`src/rtl/dm_arbiter_pkg.sv`:
```
// dm_arbiter_pkg: FSM state encodings and master IDs shared by the dm_arbiter slice.
package dm_arbiter_pkg;
  typedef enum logic [1:0] {
    DM_ARB_IDLE = 2'd0,
    DM_ARB_OWN0 = 2'd1,
    DM_ARB_OWN1 = 2'd2
  } state_e;
  localparam logic DM_ARB_M0 = 1'b0;
  localparam logic DM_ARB_M1 = 1'b1;
endpackage

```
`src/rtl/dm_arb_pick.sv`:
```
// dm_arb_pick: combinational one-hot 2-way picker; DM_ARB_ROUND_ROBIN_EN selects round-robin, else m0 wins ties.
module dm_arb_pick (
  input  logic [1:0] req,
  input  logic       last,
  input  logic [1:0] mask,
  output logic [1:0] gnt
);
  logic [1:0] r;
  assign r = req & mask;
`ifdef DM_ARB_ROUND_ROBIN_EN
  // last=1 means m1 won previously, so m0 takes the tie
  assign gnt = (r == 2'b11) ? (last ? 2'b01 : 2'b10) : r;
`else
  logic unused_last;
  assign unused_last = last;
  assign gnt = r[0] ? 2'b01 : {r[1], 1'b0};
`endif
endmodule

```
`src/rtl/dm_arbiter.sv`:
```
// dm_arbiter: two-master arbiter with lock ownership and read tracking for the shared data-memory port.
// Build option DM_ARB_ROUND_ROBIN_EN enables round-robin tie-break; default is fixed m0 priority.
module dm_arbiter
  import dm_arbiter_pkg::*;
#(
  parameter int AW = 32,
  parameter int DW = 32
) (
  input  logic            clk_i,
  input  logic            rst_i,
  input  logic            m0_req_i,
  input  logic            m0_we_i,
  input  logic            m0_lock_i,
  input  logic [AW-1:0]   m0_addr_i,
  input  logic [DW-1:0]   m0_wdata_i,
  input  logic [DW/8-1:0] m0_sel_i,
  output logic            m0_gnt_o,
  output logic            m0_rvalid_o,
  output logic [DW-1:0]   m0_rdata_o,
  input  logic            m1_req_i,
  input  logic            m1_we_i,
  input  logic            m1_lock_i,
  input  logic [AW-1:0]   m1_addr_i,
  input  logic [DW-1:0]   m1_wdata_i,
  input  logic [DW/8-1:0] m1_sel_i,
  output logic            m1_gnt_o,
  output logic            m1_rvalid_o,
  output logic [DW-1:0]   m1_rdata_o,
  output logic            s_ce_o,
  output logic            s_we_o,
  output logic [AW-1:0]   s_addr_o,
  output logic [DW-1:0]   s_wdata_o,
  output logic [DW/8-1:0] s_sel_o,
  input  logic [DW-1:0]   s_rdata_i
);
  state_e     state, state_n;
  logic [1:0] gnt, mask;
  logic       last, rd_pend, rd_owner;
  assign mask = (state == DM_ARB_OWN0) ? 2'b01 : (state == DM_ARB_OWN1) ? 2'b10 : 2'b11;
  dm_arb_pick u_pick (
    .req  ({m1_req_i, m0_req_i}),
    .last (last),
    .mask (mask),
    .gnt  (gnt)
  );
  // in OWNn only master n can be granted, so any unlocked grant releases ownership
  always_comb begin
    state_n = state;
    if (state == DM_ARB_IDLE)
      state_n = (gnt[0] && m0_lock_i) ? DM_ARB_OWN0 : (gnt[1] && m1_lock_i) ? DM_ARB_OWN1 : DM_ARB_IDLE;
    else if ((gnt[0] && !m0_lock_i) || (gnt[1] && !m1_lock_i))
      state_n = DM_ARB_IDLE;
  end
  always_ff @(posedge clk_i or posedge rst_i) begin
    if (rst_i) begin
      state    <= DM_ARB_IDLE;
      rd_pend  <= 1'b0;
      rd_owner <= DM_ARB_M0;
    end else begin
      state   <= state_n;
      rd_pend <= s_ce_o && !s_we_o;
      if (s_ce_o && !s_we_o) rd_owner <= gnt[1] ? DM_ARB_M1 : DM_ARB_M0;
    end
  end
`ifdef DM_ARB_ROUND_ROBIN_EN
  always_ff @(posedge clk_i or posedge rst_i) begin
    if (rst_i) last <= 1'b1;
    else if (|gnt) last <= gnt[1];
  end
`else
  assign last = 1'b1;
`endif
  assign m0_gnt_o    = gnt[0];
  assign m1_gnt_o    = gnt[1];
  assign s_ce_o      = |gnt;
  assign s_we_o      = gnt[1] ? m1_we_i    : gnt[0] && m0_we_i;
  assign s_addr_o    = gnt[1] ? m1_addr_i  : gnt[0] ? m0_addr_i  : '0;
  assign s_wdata_o   = gnt[1] ? m1_wdata_i : gnt[0] ? m0_wdata_i : '0;
  assign s_sel_o     = gnt[1] ? m1_sel_i   : gnt[0] ? m0_sel_i   : '0;
  assign m0_rvalid_o = rd_pend && (rd_owner == DM_ARB_M0);
  assign m1_rvalid_o = rd_pend && (rd_owner == DM_ARB_M1);
  assign m0_rdata_o  = s_rdata_i;
  assign m1_rdata_o  = s_rdata_i;
endmodule

```
`config.mk`:
```
export PLATFORM = asap7
export DESIGN_NAME = dm_arbiter
export DESIGN_NICKNAME = d
export VERILOG_FILES = /design/src/rtl/dm_arbiter_pkg.sv /design/src/rtl/dm_arb_pick.sv /design/src/rtl/dm_arbiter.sv
export SDC_FILE = /design/constraint.sdc
export NUM_CORES = 1
export LEC_CHECK = 0
export BUFFER_PORTS_ARGS = -buffer_cell BUFx4_ASAP7_75t_R
export CAP_MARGIN = 10
export CORE_ASPECT_RATIO = 0.6
export CORE_MARGIN = 1
export CORE_UTILIZATION = 28
export CORNER = BC
export CTS_BUF_LIST = BUFx2_ASAP7_75t_R
export CTS_CLUSTER_SIZE = 8
export DETAILED_ROUTE_END_ITERATION = 7
export GPL_TIMING_DRIVEN = 0
export PLACE_DENSITY = 0.95
export SLEW_MARGIN = 15
export SYNTH_ARGS = -nofsm -noshare
export SYNTH_HDL_FRONTEND = slang
export SYNTH_HIERARCHICAL = 1
export SYNTH_MINIMUM_KEEP_SIZE = 0
export SYNTH_SLANG_ARGS = --single-unit
```
`constraint.sdc`:
```
# times in ps, capacitances in fF
create_clock -name clk_i -period 250 [get_ports clk_i]
set_clock_uncertainty 15 [all_clocks]
set_input_delay 12.5 -clock clk_i [delete_from_list [all_inputs] [get_ports clk_i]]
set_output_delay 12.5 -clock clk_i [all_outputs]
set_load 10 [all_outputs]
```
`asap7_excerpts/config.mk`:
```
# Excerpt of asap7/config.mk
# A value set with ?= is a default, which the design's own settings replace.
export DONT_USE_CELLS          = *x1p*_ASAP7* *xp*_ASAP7*
export DONT_USE_CELLS          += SDF* ICG*
export IO_PLACER_H             ?= M4
export IO_PLACER_V             ?= M5
export PLACE_DENSITY ?= 0.60
export MIN_ROUTING_LAYER       ?= M2
export MIN_CLK_ROUTING_LAYER   ?= M4
export MAX_ROUTING_LAYER       ?= M7
```
`asap7_excerpts/tech.lef`:
```
# Excerpt of asap7/lef/asap7_tech_1x_201209.lef
LAYER M1
  TYPE ROUTING ;
  DIRECTION VERTICAL ;
  PITCH 0.036 ;
  WIDTH 0.018 ;
END M1
LAYER M2
  TYPE ROUTING ;
  DIRECTION HORIZONTAL ;
  WIDTH 0.018 ;
  PITCH 0.045 0.036 ;
END M2
LAYER M3
  TYPE ROUTING ;
  DIRECTION VERTICAL ;
  PITCH 0.036 ;
  WIDTH 0.018 ;
END M3
LAYER M4
  TYPE ROUTING ;
  DIRECTION HORIZONTAL ;
  PITCH 0.048 ;
  WIDTH 0.024 ;
END M4
LAYER M5
  TYPE ROUTING ;
  DIRECTION VERTICAL ;
  PITCH 0.048 ;
  WIDTH 0.024 ;
END M5
LAYER M6
  TYPE ROUTING ;
  DIRECTION HORIZONTAL ;
  PITCH 0.064 ;
  WIDTH 0.032 ;
END M6
LAYER M7
  TYPE ROUTING ;
  DIRECTION VERTICAL ;
  PITCH 0.064 ;
  WIDTH 0.032 ;
  TYPE ROUTING ;
  DIRECTION VERTICAL ;
END M7
# Excerpt of asap7/lef/asap7sc7p5t_28_R_1x_220121a.lef
SITE asap7sc7p5t
  CLASS CORE ;
  SIZE 0.054 BY 0.270 ;
END asap7sc7p5t
```
`asap7_excerpts/setRC.tcl`:
```
# Excerpt of asap7/setRC.tcl
# Resistance in kohm and capacitance in fF, per um of wire. Final timing uses extracted values instead.
set_layer_rc -layer M2 -resistance 4.62311E-02 -capacitance 1.84542E-01
set_layer_rc -layer M3 -resistance 3.63251E-02 -capacitance 1.53955E-01
set_layer_rc -layer M4 -resistance 2.03083E-02 -capacitance 1.89434E-01
set_layer_rc -layer M5 -resistance 1.93005E-02 -capacitance 1.71593E-01
set_layer_rc -layer M6 -resistance 1.18619E-02 -capacitance 1.76146E-01
set_layer_rc -layer M7 -resistance 1.25311E-02 -capacitance 1.47030E-01
set_wire_rc -signal -resistance 3.23151E-02 -capacitance 1.73323E-01
set_wire_rc -clock -resistance 5.13971E-02 -capacitance 1.44549E-01
```
`asap7_excerpts/cells.lib`:
```
/* Parts of the Liberty data used for synthesis and timing (excerpt, values as in the source).
   Cells: for some kinds of gate, the type with the most instances after synthesis of run 1. Some
   cells of the worst setup path after synthesis of run 1 are included. Delay tables are given for
   some arcs of that path, cut to the rows and columns near its slews and loads. Further tables are
   examples, with their first few index points only. All files have the units and conditions of the
   first. Everything else is left out. */
/* asap7/lib/NLDM/asap7sc7p5t_AO_RVT_FF_nldm_211120.lib.gz */
library (asap7sc7p5t_AO_RVT_FF_nldm_211120) {
  delay_model : table_lookup;
  capacitive_load_unit (1,ff);
  leakage_power_unit : "1pW";
  time_unit : "1ps";
  voltage_unit : "1V";
  nom_temperature : 0;
  nom_voltage : 0.77;
  operating_conditions (PVT_0P77V_0C) {
    process : 1;
    temperature : 0;
    voltage : 0.77;
  }
  power_lut_template (power_template_7x7_x1) {
    variable_1 : input_transition_time;
    variable_2 : total_output_net_capacitance;
  }
  cell (AO22x1_ASAP7_75t_R) {
    area : 0.13122;
    leakage_power () {
      value : 71.8776;
    }
    pin (Y) {
      direction : output;
      function : "(A1 * A2) + (B1 * B2)";
      internal_power () {
        related_pin : "B2";
        when : "(!A1 * !A2 * B1)";
        rise_power (power_template_7x7_x1) {
          index_1 ("5, 10, 20");
          index_2 ("0.72, 1.44");
          values ( \
            "0.130916, 0.136269", \
            "0.126474, 0.131515", \
            "0.122539, 0.12591" \
          );
        }
      }
    }
    pin (A1) {
      direction : input;
      capacitance : 0.415121;
    }
    pin (A2) {
      direction : input;
      capacitance : 0.451093;
    }
    pin (B1) {
      direction : input;
      capacitance : 0.439486;
    }
    pin (B2) {
      direction : input;
      capacitance : 0.466129;
    }
  }
}
/* asap7/lib/NLDM/asap7sc7p5t_INVBUF_RVT_FF_nldm_220122.lib.gz */
library (asap7sc7p5t_INVBUF_RVT_FF_nldm_211120) {
  lu_table_template (delay_template_7x7_x1) {
    variable_1 : input_net_transition;
    variable_2 : total_output_net_capacitance;
  }
  cell (BUFx2_ASAP7_75t_R) {
    area : 0.0729;
    leakage_power () {
      value : 86.9786;
    }
    pin (Y) {
      direction : output;
      function : "A";
      timing () {
        related_pin : "A";
        timing_sense : positive_unate;
        timing_type : combinational;
        cell_rise (delay_template_7x7_x1) {
          index_1 ("10, 20");
          index_2 ("2.88, 5.76");
          values ( \
            "16.6819, 20.7855", \
            "19.4002, 23.4934" \
          );
        }
      }
    }
    pin (A) {
      direction : input;
      capacitance : 0.577042;
    }
  }
  cell (INVx1_ASAP7_75t_R) {
    area : 0.04374;
    leakage_power () {
      value : 32.6162;
    }
    pin (Y) {
      direction : output;
      function : "!A";
    }
    pin (A) {
      direction : input;
      capacitance : 0.683716;
    }
  }
  cell (INVx3_ASAP7_75t_R) {
    area : 0.0729;
    pin (Y) {
      direction : output;
      function : "!A";
      timing () {
        related_pin : "A";
        timing_sense : negative_unate;
        timing_type : combinational;
        cell_rise (delay_template_7x7_x1) {
          index_1 ("20, 40, 80");
          index_2 ("2.88, 5.76");
          values ( \
            "9.47072, 13.0249", \
            "12.661, 17.4437", \
            "17.0005, 23.4641" \
          );
        }
      }
    }
    pin (A) {
      direction : input;
      capacitance : 1.95945;
    }
  }
}
/* asap7/lib/NLDM/asap7sc7p5t_SIMPLE_RVT_FF_nldm_211120.lib.gz */
library (asap7sc7p5t_SIMPLE_RVT_FF_nldm_250407) {
  lu_table_template (delay_template_7x7) {
    variable_1 : input_net_transition;
    variable_2 : total_output_net_capacitance;
  }
  cell (NOR2x2_ASAP7_75t_R) {
    area : 0.1458;
    pin (Y) {
      direction : output;
      function : "(!A * !B)";
      timing () {
        related_pin : "A";
        timing_sense : negative_unate;
        timing_type : combinational;
        cell_fall (delay_template_7x7) {
          index_1 ("20, 40");
          index_2 ("5.76, 11.52, 23.04, 46.08");
          values ( \
            "16.8879, 23.7455, 37.2477, 64.1424", \
            "21.8272, 29.9906, 43.7167, 70.5953" \
          );
        }
      }
    }
    pin (A) {
      direction : input;
      capacitance : 2.10831;
    }
    pin (B) {
      direction : input;
      capacitance : 2.22658;
    }
  }
  cell (OR2x2_ASAP7_75t_R) {
    area : 0.08748;
    pin (Y) {
      direction : output;
      function : "(A) + (B)";
      timing () {
        related_pin : "B";
        timing_sense : positive_unate;
        timing_type : combinational;
        cell_rise (delay_template_7x7) {
          index_1 ("10, 20, 40");
          index_2 ("1.44, 2.88");
          values ( \
            "15.043, 17.3886", \
            "17.8193, 20.1622", \
            "21.6832, 24.0893" \
          );
        }
      }
    }
    pin (A) {
      direction : input;
      capacitance : 0.574119;
    }
    pin (B) {
      direction : input;
      capacitance : 0.572042;
    }
  }
}
```
-- After elaboration in Yosys (flattened, before gate mapping)
Index checks and enable logic that the tools add are counted.
- multiplexer cells: 15
- reduce and logical (&&, ||, !) cells: 15
- eq/ne operators: 2
- bitwise logic cells: 2
- operators by type and width (kind ; count):
    32-bit 2-to-1 mux ; 4
    2-bit 2-to-1 mux ; 6
    1-bit logical AND ; 8
    4-bit 2-to-1 mux ; 2
    1-bit logical NOT ; 3
    1-bit 2-to-1 mux ; 3
    2-bit AND ; 1
    2-bit by 1-bit equality test with 1-bit output (second input constant) ; 1
    2-bit equality test (second input constant) ; 1
    2-bit logical NOT ; 1
    2-bit nonzero test ; 1
    2-bit OR reduction ; 1
    1-bit logical OR ; 1
    1-bit NOT ; 1
- logic and storage cells: 37
- output and inout port bits: 138
- input bits: 176
- flip-flop bits (word level): 4

-- Depth between registers and ports, before layout
Gate-level depths: netlist of run 1.
- depth after elaboration: 9
- mapped depth: 9
- depth with buffers taken out: 7

-- Modules after synthesis
The synthesis of run 1 kept the hierarchy.
- by module, submodules not included (module ; area each (um^2) ; cells each ; instances):
    dm_arbiter ; 19.071 ; 177 ; 1
    dm_arb_pick ; 0.379 ; 3 ; 1

-- Worst setup path before layout of run 1
OpenSTA, ideal clock, no wires.
- path type: register -> output
- from: register state[0]
- to: output port s_addr_o[0]
- data arrival time: 223.4 ps
- data required time: 222.5 ps
- cell stages (with the launch flop): 9
- slack: -0.9 ps
- cell sequence: DFFASRHQNx1 INVx1 OR2x2 AND2x4 NOR2x2 INVx3 AND2x4 BUFx2 AO22x1
- word-level cells in the longest chain between the ends: 7
- elaborated cells between the ends (all ways): 8
- RTL lines (element ; line ; text):
    start, declared ; dm_arbiter.sv:36 ; state_e state, state_n;
    start signal, assigned ; dm_arbiter.sv:60 ; state <= state_n;
    2-bit equality test ; dm_arbiter.sv:39 ; assign mask = (state == DM_ARB_OWN0) ? 2'b01 : (state == DM_ARB_OWN1) ? 2'b10 : 2'b11;
    1-bit 2-to-1 mux ; dm_arbiter.sv:39 ;
    2-bit 2-to-1 mux (*) ; dm_arbiter.sv:39 ;
    net mask[0] ; dm_arbiter.sv:37 ; logic [1:0] gnt, mask;
    2-bit AND (*) ; dm_arb_pick.sv:9 ; assign r = req & mask;
    2-bit 2-to-1 mux (*) ; dm_arb_pick.sv:16 ; assign gnt = r[0] ? 2'b01 : {r[1], 1'b0};
    net m0_gnt_o ; dm_arbiter.sv:17 ; output logic m0_gnt_o,
    32-bit 2-to-1 mux (*) (2 in a row) ; dm_arbiter.sv:77 ; assign s_addr_o = gnt[1] ? m1_addr_i : gnt[0] ? m0_addr_i : '0;
    end, declared ; dm_arbiter.sv:31 ; output logic [AW-1:0] s_addr_o,
The timed path passes the listed nets; every way through them passes the cells marked *.

-- Final worst setup path of run 1
- from: register state[0]
- to: output port s_wdata_o[18]
- word-level cells in the longest chain between the ends: 7
- elaborated cells between the ends (all ways): 8
- RTL lines (element ; line ; text):
    2-bit equality test ; dm_arbiter.sv:39 ;
    1-bit 2-to-1 mux ; dm_arbiter.sv:39 ;
    2-bit 2-to-1 mux (*) ; dm_arbiter.sv:39 ;
    net mask[0] ; dm_arbiter.sv:37 ;
    2-bit AND (*) ; dm_arb_pick.sv:9 ;
    2-bit 2-to-1 mux (*) ; dm_arb_pick.sv:16 ;
    32-bit 2-to-1 mux ; dm_arbiter.sv:78 ; assign s_wdata_o = gnt[1] ? m1_wdata_i : gnt[0] ? m0_wdata_i : '0;
    32-bit 2-to-1 mux (*) ; dm_arbiter.sv:78 ;
    end, declared ; dm_arbiter.sv:32 ; output logic [DW-1:0] s_wdata_o,
Marked as above.

-- The excerpt's cells in the synthesized netlist of run 1
- cells by type (cell type ; count ; area of all instances (um^2)):
    BUFx2 ; 76 ; 5.540
    AO22x1 ; 59 ; 7.742
    INVx1 ; 7 ; 0.306
    OR2x2 ; 2 ; 0.175
    NOR2x2 ; 1 ; 0.146
    INVx3 ; 1 ; 0.073
    other types (17) ; 34 ; 5.468
    total ; 180 ; 19.450

-- Cell delays on the worst setup path before layout of run 1
OpenSTA, ideal clock, no wires.
- path type: register -> output
- launch clock arrival: 0.0 ps
- arcs (cell type ; pins ; transitions ; input slew (ps) ; fanout ; output load (fF) ; arc delay (ps) ; output arrival (ps)):
    DFFASRHQNx1 ; CLK->QN ; rise->fall ; 0.0 ; 3 ; 2.38 ; 43.0 ; 43.0
    INVx1 ; A->Y ; fall->rise ; 24.2 ; 3 ; 2.27 ; 15.1 ; 58.2
    OR2x2 ; B->Y ; rise->rise ; 19.2 ; 1 ; 1.09 ; 17.0 ; 75.2
    AND2x4 ; B->Y ; rise->rise ; 7.6 ; 8 ; 16.22 ; 24.9 ; 100.1
    NOR2x2 ; A->Y ; rise->fall ; 27.8 ; 3 ; 12.65 ; 27.5 ; 127.6
    INVx3 ; A->Y ; fall->rise ; 38.5 ; 4 ; 4.22 ; 14.6 ; 142.2
    AND2x4 ; A->Y ; rise->rise ; 17.7 ; 6 ; 5.49 ; 18.7 ; 160.9
    BUFx2 ; A->Y ; rise->rise ; 12.6 ; 10 ; 4.39 ; 19.5 ; 180.4
    AO22x1 ; B1->Y ; rise->rise ; 16.1 ; 1 ; 10.00 ; 42.9 ; 223.4
- data arrival time: 223.4 ps
- data required time: 222.5 ps
- slack: -0.9 ps

==> results.py, run 1 <==
metrics = {
    "sta": {
        "worst-slew-pin-transition_ps": 34.0,
        "fin_tns_setup_ps": -0.393,
        "slew_violations": 0,
        "fin_hold_ws_ps": 2.83,
        "fin_crit_sh_pct": 100,
        "fin_ws_ps": -0.360,
        "min_period_ps": 250,
        "timing.fmax_mhz": 3990,
        "hold_violations": 0,
        "rsz0062_at_grt": "yes",
        "maxSlewHeadroom_pct": 89.4,
        "setup_viol_count_final": 2,
    },
    "synthesis": {
        "yosys.area.top_type": "AO22x1",
        "synth_flop_cell": "DFFASRHQNx1",
        "ys_types": 23,
        "ys_warn_count": 33,
        "synth.top_cell.area_share_pct": 39.8,
        "synth_top_cells_by_count": "BUFx2 (76), AO22x1 (59), AO22x2 (10)",
        "synthCells": 180,
        "synthArstFlopShare_pct": 100,
        "yosysMostFrequentCell": "BUFx2",
        "ys_ff_latch": 4,
        "synth_area_um2": 19.5,
        "synth.area.top_cells": "AO22x1 (40%), BUFx2 (28%), DFFASRHQNx1 (7.8%)",
        "yosysSeqAreaShare_pct": 7.80,
        "syn_area_per_cell_um2": 0.108,
    },
    "detailed_routing": {
        "via_count": 3280,
        "drc": 0,
        "dr.pass1.iters": 4,
        "drt_iter0_drc": 48,
        "route.m4.wl_um": 205,
        "routed_wirelength_mm": 1.27,
        "m2_length_um": 354,
        "via_per_inst": 6.24,
        "wl_m3_um": 506,
        "post_drt_wl_per_cell_um": 2.42,
        "ant_nets": 0,
    },
    "worst_setup_path": {
        "cp-start-kind": "flop",
        "cp.required_ps": 223,
        "r2r-start": "state[0]",
        "crit_path_end": "s_wdata_o[18]",
        "cp_top_family": "buffers and inverters",
        "worstSetupPathType": "reg -> out",
        "cp_slowest_cell": "DFFASRHQNx1",
        "path_depth": 10,
        "cp_max_fo": 7,
        "crit_path_end_kind": "output port",
        "crit_chain": "INVx2 > OR2x2 > AND2x4 > NOR2x2 > INVx3 > AND2x4 > BUFx12f > BUFx12f > AO22x2 > BUFx6f",
        "rr_endpoint": "rd_pend",
        "cp_num_buf_inv": 5,
        "cpPeakStageDelay_ps": 47,
        "cp.arrival_ps": 223,
        "worst_r2r_path_depth": 8,
        "crit_start": "state[0]",
        "r2r_slack_ps": 55,
    },
    "job": {
        "cap_violations": 0,
    },
    "final_layout": {
        "drive_above_1_share_pct": 82.7,
        "fillers": 328,
        "area_growth_pct": 169,
        "regArea_um2": 1.52,
        "diodes": 0,
        "fin_nets": 658,
        "multi_input_area_um2": 11.4,
        "fin_area_um2": 52.3,
    },
    "floorplanning": {
        "die-width_um": 12.8,
        "initial_core_util_pct": 29.3,
        "num_io_pins": 314,
        "die-area_um2": 108,
        "core_um2": 66.4,
        "rows": 23,
        "die_h_um": 8.46,
    },
    "placement": {
        "gp_congestion": 0.576,
        "place_ws_ps": 10.1,
        "placed_area_um2": 49.6,
        "portBuffers": 281,
        "dp_hpwl_mm": 1.15,
    },
    "clocking": {
        "clk_transition_reported_paths_ps": 8,
        "cts_tree": "built",
        "clock_latency_ps": 26,
        "h-tree-depth": 1,
        "cts_buffers": 3,
        "clock-sinks": 4,
        "max-clock-path-buffers": 2,
        "clock-root-buffer": "BUFx2",
    },
    "global_route": {
        "overflow": 0,
        "grt_pass1_vias": 3246,
        "grt_max_degree": 11,
        "grt_pass1_wl_mm": 1.73,
        "grt_util_all_layers_pct": 13.0,
    },
    "run_status": {
        "violations": "negative setup slack",
        "status": "complete, but fails checks",
    },
    "pwr": {
        "powerDensity_nw_per_um2": 26000,
        "p_leak_uw": 0.0336,
        "vdd_ir_drop_max_mv": 16.2,
    },
    "hold_path": {
        "hold_path.class": "in -> reg",
    },
}
## cell type report
cell class                      instances  area share, %
Inverter                                8          0.752
Tie cell                                4          0.334
Timing Repair Buffer                  294           59.0
Sequential cell                         4           2.90
Multi-Input combinational cell         88           21.7
Buffer                                 79           12.3
Clock buffer                            3          0.418
Tap cell                               46           2.56
## per-layer routing
layer  global-route usage, %  vias up
M2                      22.7     1458
M5                      9.92        2
M3                      24.2      405
M1                         -     1200
M4                      7.85      215
M6                         0        0
M7                         0        -
## what timing repair did
item                       4_1_cts  5_1_grt
hold buffers                     5        0
gates cloned                     0        2
pin swaps                        1       10
hold endpoints to repair         6        0
setup endpoints to repair       70       67
gates resized for setup         28       53
setup buffers                    3        3
## power by group
group,internal (uW),switching [uW]
clock network,15.9,11.9
registers,36.4,10.8
logic,527,760
## flip-flops by register name, indices dropped and copies added (netlist names)
register	cells
rd_pend	1
state	2
rd_owner	1
## stage by stage
| stage | power (uW) | instances | util [%] |
|---|---|---|---|
| after floorplan | 861 | 183 | - |
| after global placement | 1240 | 510 | 74.7 |
| after detailed placement | 1250 | 510 | 74.7 |
| after CTS | 1320 | 521 | 76.8 |
| after global routing | 1390 | 526 | 78.8 |
| final | 1360 | 526 | 78.8 |
## kinds of logic after synthesis
group | after synthesis | synth area share, %
xor gates and xnor gates | 1 | 0.825
buffers and inverters | 87 | 33.6
AOI/OAI and AO/OA | 75 | 51.2
and+or+nand+nor | 12 | 6.37
other | 1 | 0.225
DFF | 4 | 7.80
## worst register-to-register path, stage delays in order (launching register included)
cell,delay [ps]
DFFASRHQNx1,47
INVx2,12
OR2x2,16
AND2x4,15
NOR2x2,11
BUFx3,22
OR3x1,25
OAI21x1,6
BUFx2,14
## layout by cell type, fill, tap and decap left out
| cell type | n |
|---|---|
| BUFx3 | 14 |
| BUFx6f | 12 |
| INVx3 | 1 |
| AO22x2 | 10 |
| AOI22x1 | 1 |
| TIEHIx1 | 4 |
| NOR2x1 | 1 |
| NOR2x2 | 1 |
| BUFx4 | 230 |
| BUFx2 | 73 |
| OR3x1 | 1 |
| BUFx12f | 2 |
| AND2x2 | 1 |
| OR2x2 | 2 |
| AND4x1 | 1 |
| XNOR2x2 | 1 |
| INVx1 | 6 |
| AO21x1 | 2 |
| OA22x2 | 1 |
| AO22x1 | 59 |
| DFFASRHQNx1 | 4 |
| NAND2x1 | 3 |
| INVx2 | 1 |
| BUFx4f | 45 |
| AO222x2 | 1 |
| OAI21x1 | 1 |
| AND2x4 | 2 |
## how the worst min path moves through the flow
| stage | startpoint | to | slack (ps) | depth (start not counted) |
|---|---|---|---|---|
| finish | m0_lock_i | state[0] | 3 | 3 |
| global route | m0_we_i | rd_owner | 4 | 4 |
| CTS | m0_lock_i | state[0] | 3 | 3 |
| detailed placement | m1_we_i | rd_pend | 11 | 2 |
| global placement | m1_we_i | rd_pend | 11 | 2 |
| floorplan | m1_we_i | rd_owner | -7 | 1 |
No activity file was read; power rests on OpenSTA's default activity.
==> inputs of run 2 (changes only) <==
--- a/config.mk
+++ b/config.mk
@@ -16,6 +16,7 @@
 export DETAILED_ROUTE_END_ITERATION = 7
 export GPL_TIMING_DRIVEN = 0
 export PLACE_DENSITY = 0.95
+export SKIP_CTS_REPAIR_TIMING = 1
 export SLEW_MARGIN = 15
 export SYNTH_ARGS = -nofsm -noshare
 export SYNTH_HDL_FRONTEND = slang
==> results.py, run 2 (synthesis results as in run 1) <==
metrics = {
    "run_status": {
        "status": "complete, but fails checks",
        "violations": "negative setup slack",
    },
    "worst_setup_path": {
        "worst_r2r_path_depth": 9,
        "rr_endpoint": "rd_pend",
        "crit_path_end_kind": "output port",
        "cp_max_fo": 10,
        "r2r_slack_ps": 48,
        "cp.arrival_ps": 227,
        "r2r-start": "state[0]",
        "worstSetupPathType": "reg -> out",
        "cp-start-kind": "flop",
        "cp.required_ps": 223,
    },
    "sta": {
        "worst-slew-pin-transition_ps": 34.7,
        "fin_tns_setup_ps": -151,
        "timing.fmax_mhz": 3930,
        "min_period_ps": 255,
        "rsz0062_at_grt": "yes",
        "fin_ws_ps": -4.57,
        "slew_violations": 0,
        "hold_violations": 0,
        "fin_hold_ws_ps": 2.77,
        "fin_crit_sh_pct": 102,
        "maxSlewHeadroom_pct": 89.1,
        "setup_viol_count_final": 60,
    },
    "final_layout": {
        "fillers": 319,
        "drive_above_1_share_pct": 82.7,
        "area_growth_pct": 168,
        "final_cell_mix": "BUFx4 (259), BUFx2 (72), AO22x1 (59)",
        "fin_util_pct": 78.5,
        "diodes": 0,
        "final_common_cell": "BUFx4",
        "largest_register_ffs": 2,
        "reg_top3": "state: 2 flops, rd_owner: 1 flops, rd_pend: 1 flops",
        "fin_nets": 659,
        "largest_register": "state",
    },
    "global_route": {
        "grt_max_degree": 11,
        "grt_pass1_vias": 3175,
        "grt_util_all_layers_pct": 12.7,
        "grt_pass1_wl_mm": 1.70,
        "overflow": 0,
    },
    "detailed_routing": {
        "dr.pass1.iters": 4,
        "ant_nets": 0,
        "routed_wirelength_mm": 1.26,
        "drc": 0,
        "drt_iter0_drc": 31,
        "post_drt_wl_per_cell_um": 2.39,
        "via_count": 3291,
        "via_per_inst": 6.24,
    },
    "placement": {
        "gp_congestion": 0.576,
        "dp_hpwl_mm": 1.15,
        "portBuffers": 281,
    },
    "clocking": {
        "cts_buffers": 3,
        "max-clock-path-buffers": 2,
        "h-tree-depth": 1,
        "clk_transition_reported_paths_ps": 8,
        "cts_tree": "built",
        "clock_latency_ps": 26,
        "clock-root-buffer": "BUFx2",
        "clock-sinks": 4,
    },
    "hold_path": {
        "min_from": "m0_lock_i",
        "whs_path_depth": 3,
        "hold_end": "state[0]",
        "hold_path.class": "in -> reg",
    },
    "floorplanning": {
        "rows": 23,
        "die-width_um": 12.8,
        "num_io_pins": 314,
        "die_h_um": 8.46,
        "core_um2": 66.4,
        "initial_core_util_pct": 29.3,
        "die-area_um2": 108,
    },
    "pwr": {
        "powerDensity_nw_per_um2": 26100,
        "p_leak_uw": 0.0334,
        "vdd_ir_drop_max_mv": 15.8,
    },
    "job": {
        "cap_violations": 0,
    },
}
-- run 2: changes by cell type in the layout (fill, tap and decap cells not counted) --
cell    change
BUFx2       -1
BUFx3       +5
BUFx4      +29
BUFx4f     -39
BUFx6f      +7
-- run 2: layout make-up --
| class | count | area (um2) | area share [%] |
|---|---|---|---|
| inverters | 8 | 0.394 | 0.755 |
| plain buffers | 79 | 6.39 | 12.3 |
| multi-input cells | 88 | 11.4 | 21.8 |
| tie cells | 4 | 0.175 | 0.336 |
| flip-flops and latches | 4 | 1.52 | 2.91 |
| clock buffers | 3 | 0.219 | 0.420 |
| repair buffers | 295 | 30.7 | 59.0 |
| well taps | 46 | 1.34 | 2.57 |
-- run 2: worst max-delay path, cell delays in order (launching register included) --
cell         delay, ps
DFFASRHQNx1         49
INVx2               10
BUFx3               14
NAND2x1              8
NAND2x1             12
NOR2x2              12
INVx3                8
AND2x4              19
BUFx3               19
AO22x1              21
BUFx4               25
-- run 2: stage by stage --
step                power [uW]  instance area (um2)  cells  setup slack, ps
global placement          1240                 49.6    510             12.7
detailed placement        1250                 49.6    510             10.1
floorplan                  861                 19.6    183           -0.888
CTS                       1280                 49.8    513            -18.9
global route              1390                 52.1    527            -10.3
finish                    1360                 52.1    527            -4.57
-- run 2: worst max-delay path by stage --
stage / from / end / cells past startpoint
global placement: state[0] / s_wdata_o[18] / 10
floorplan: state[0] / s_addr_o[0] / 8
CTS: state[0] / s_wdata_o[18] / 10
global route: state[0] / s_addr_o[13] / 10
detailed placement: state[0] / s_wdata_o[18] / 10
finish: state[0] / s_addr_o[17] / 10
-- run 2: per-layer routing --
metal  routed length [um]  up-vias  track usage, %
M6                      0        0               0
M5                    202        2            9.71
M4                    201      217            8.00
M1                      -     1202               -
M2                    354     1459            22.4
M3                    499      411            23.1
M7                      0        -               0
-- run 2: power by group --
group          internal, uW  total, uW  switching (uW)
Combinational           533       1280             749
Sequential             36.4       47.9            11.5
Clock                  15.9       27.8            11.9
Total                   586       1360             772
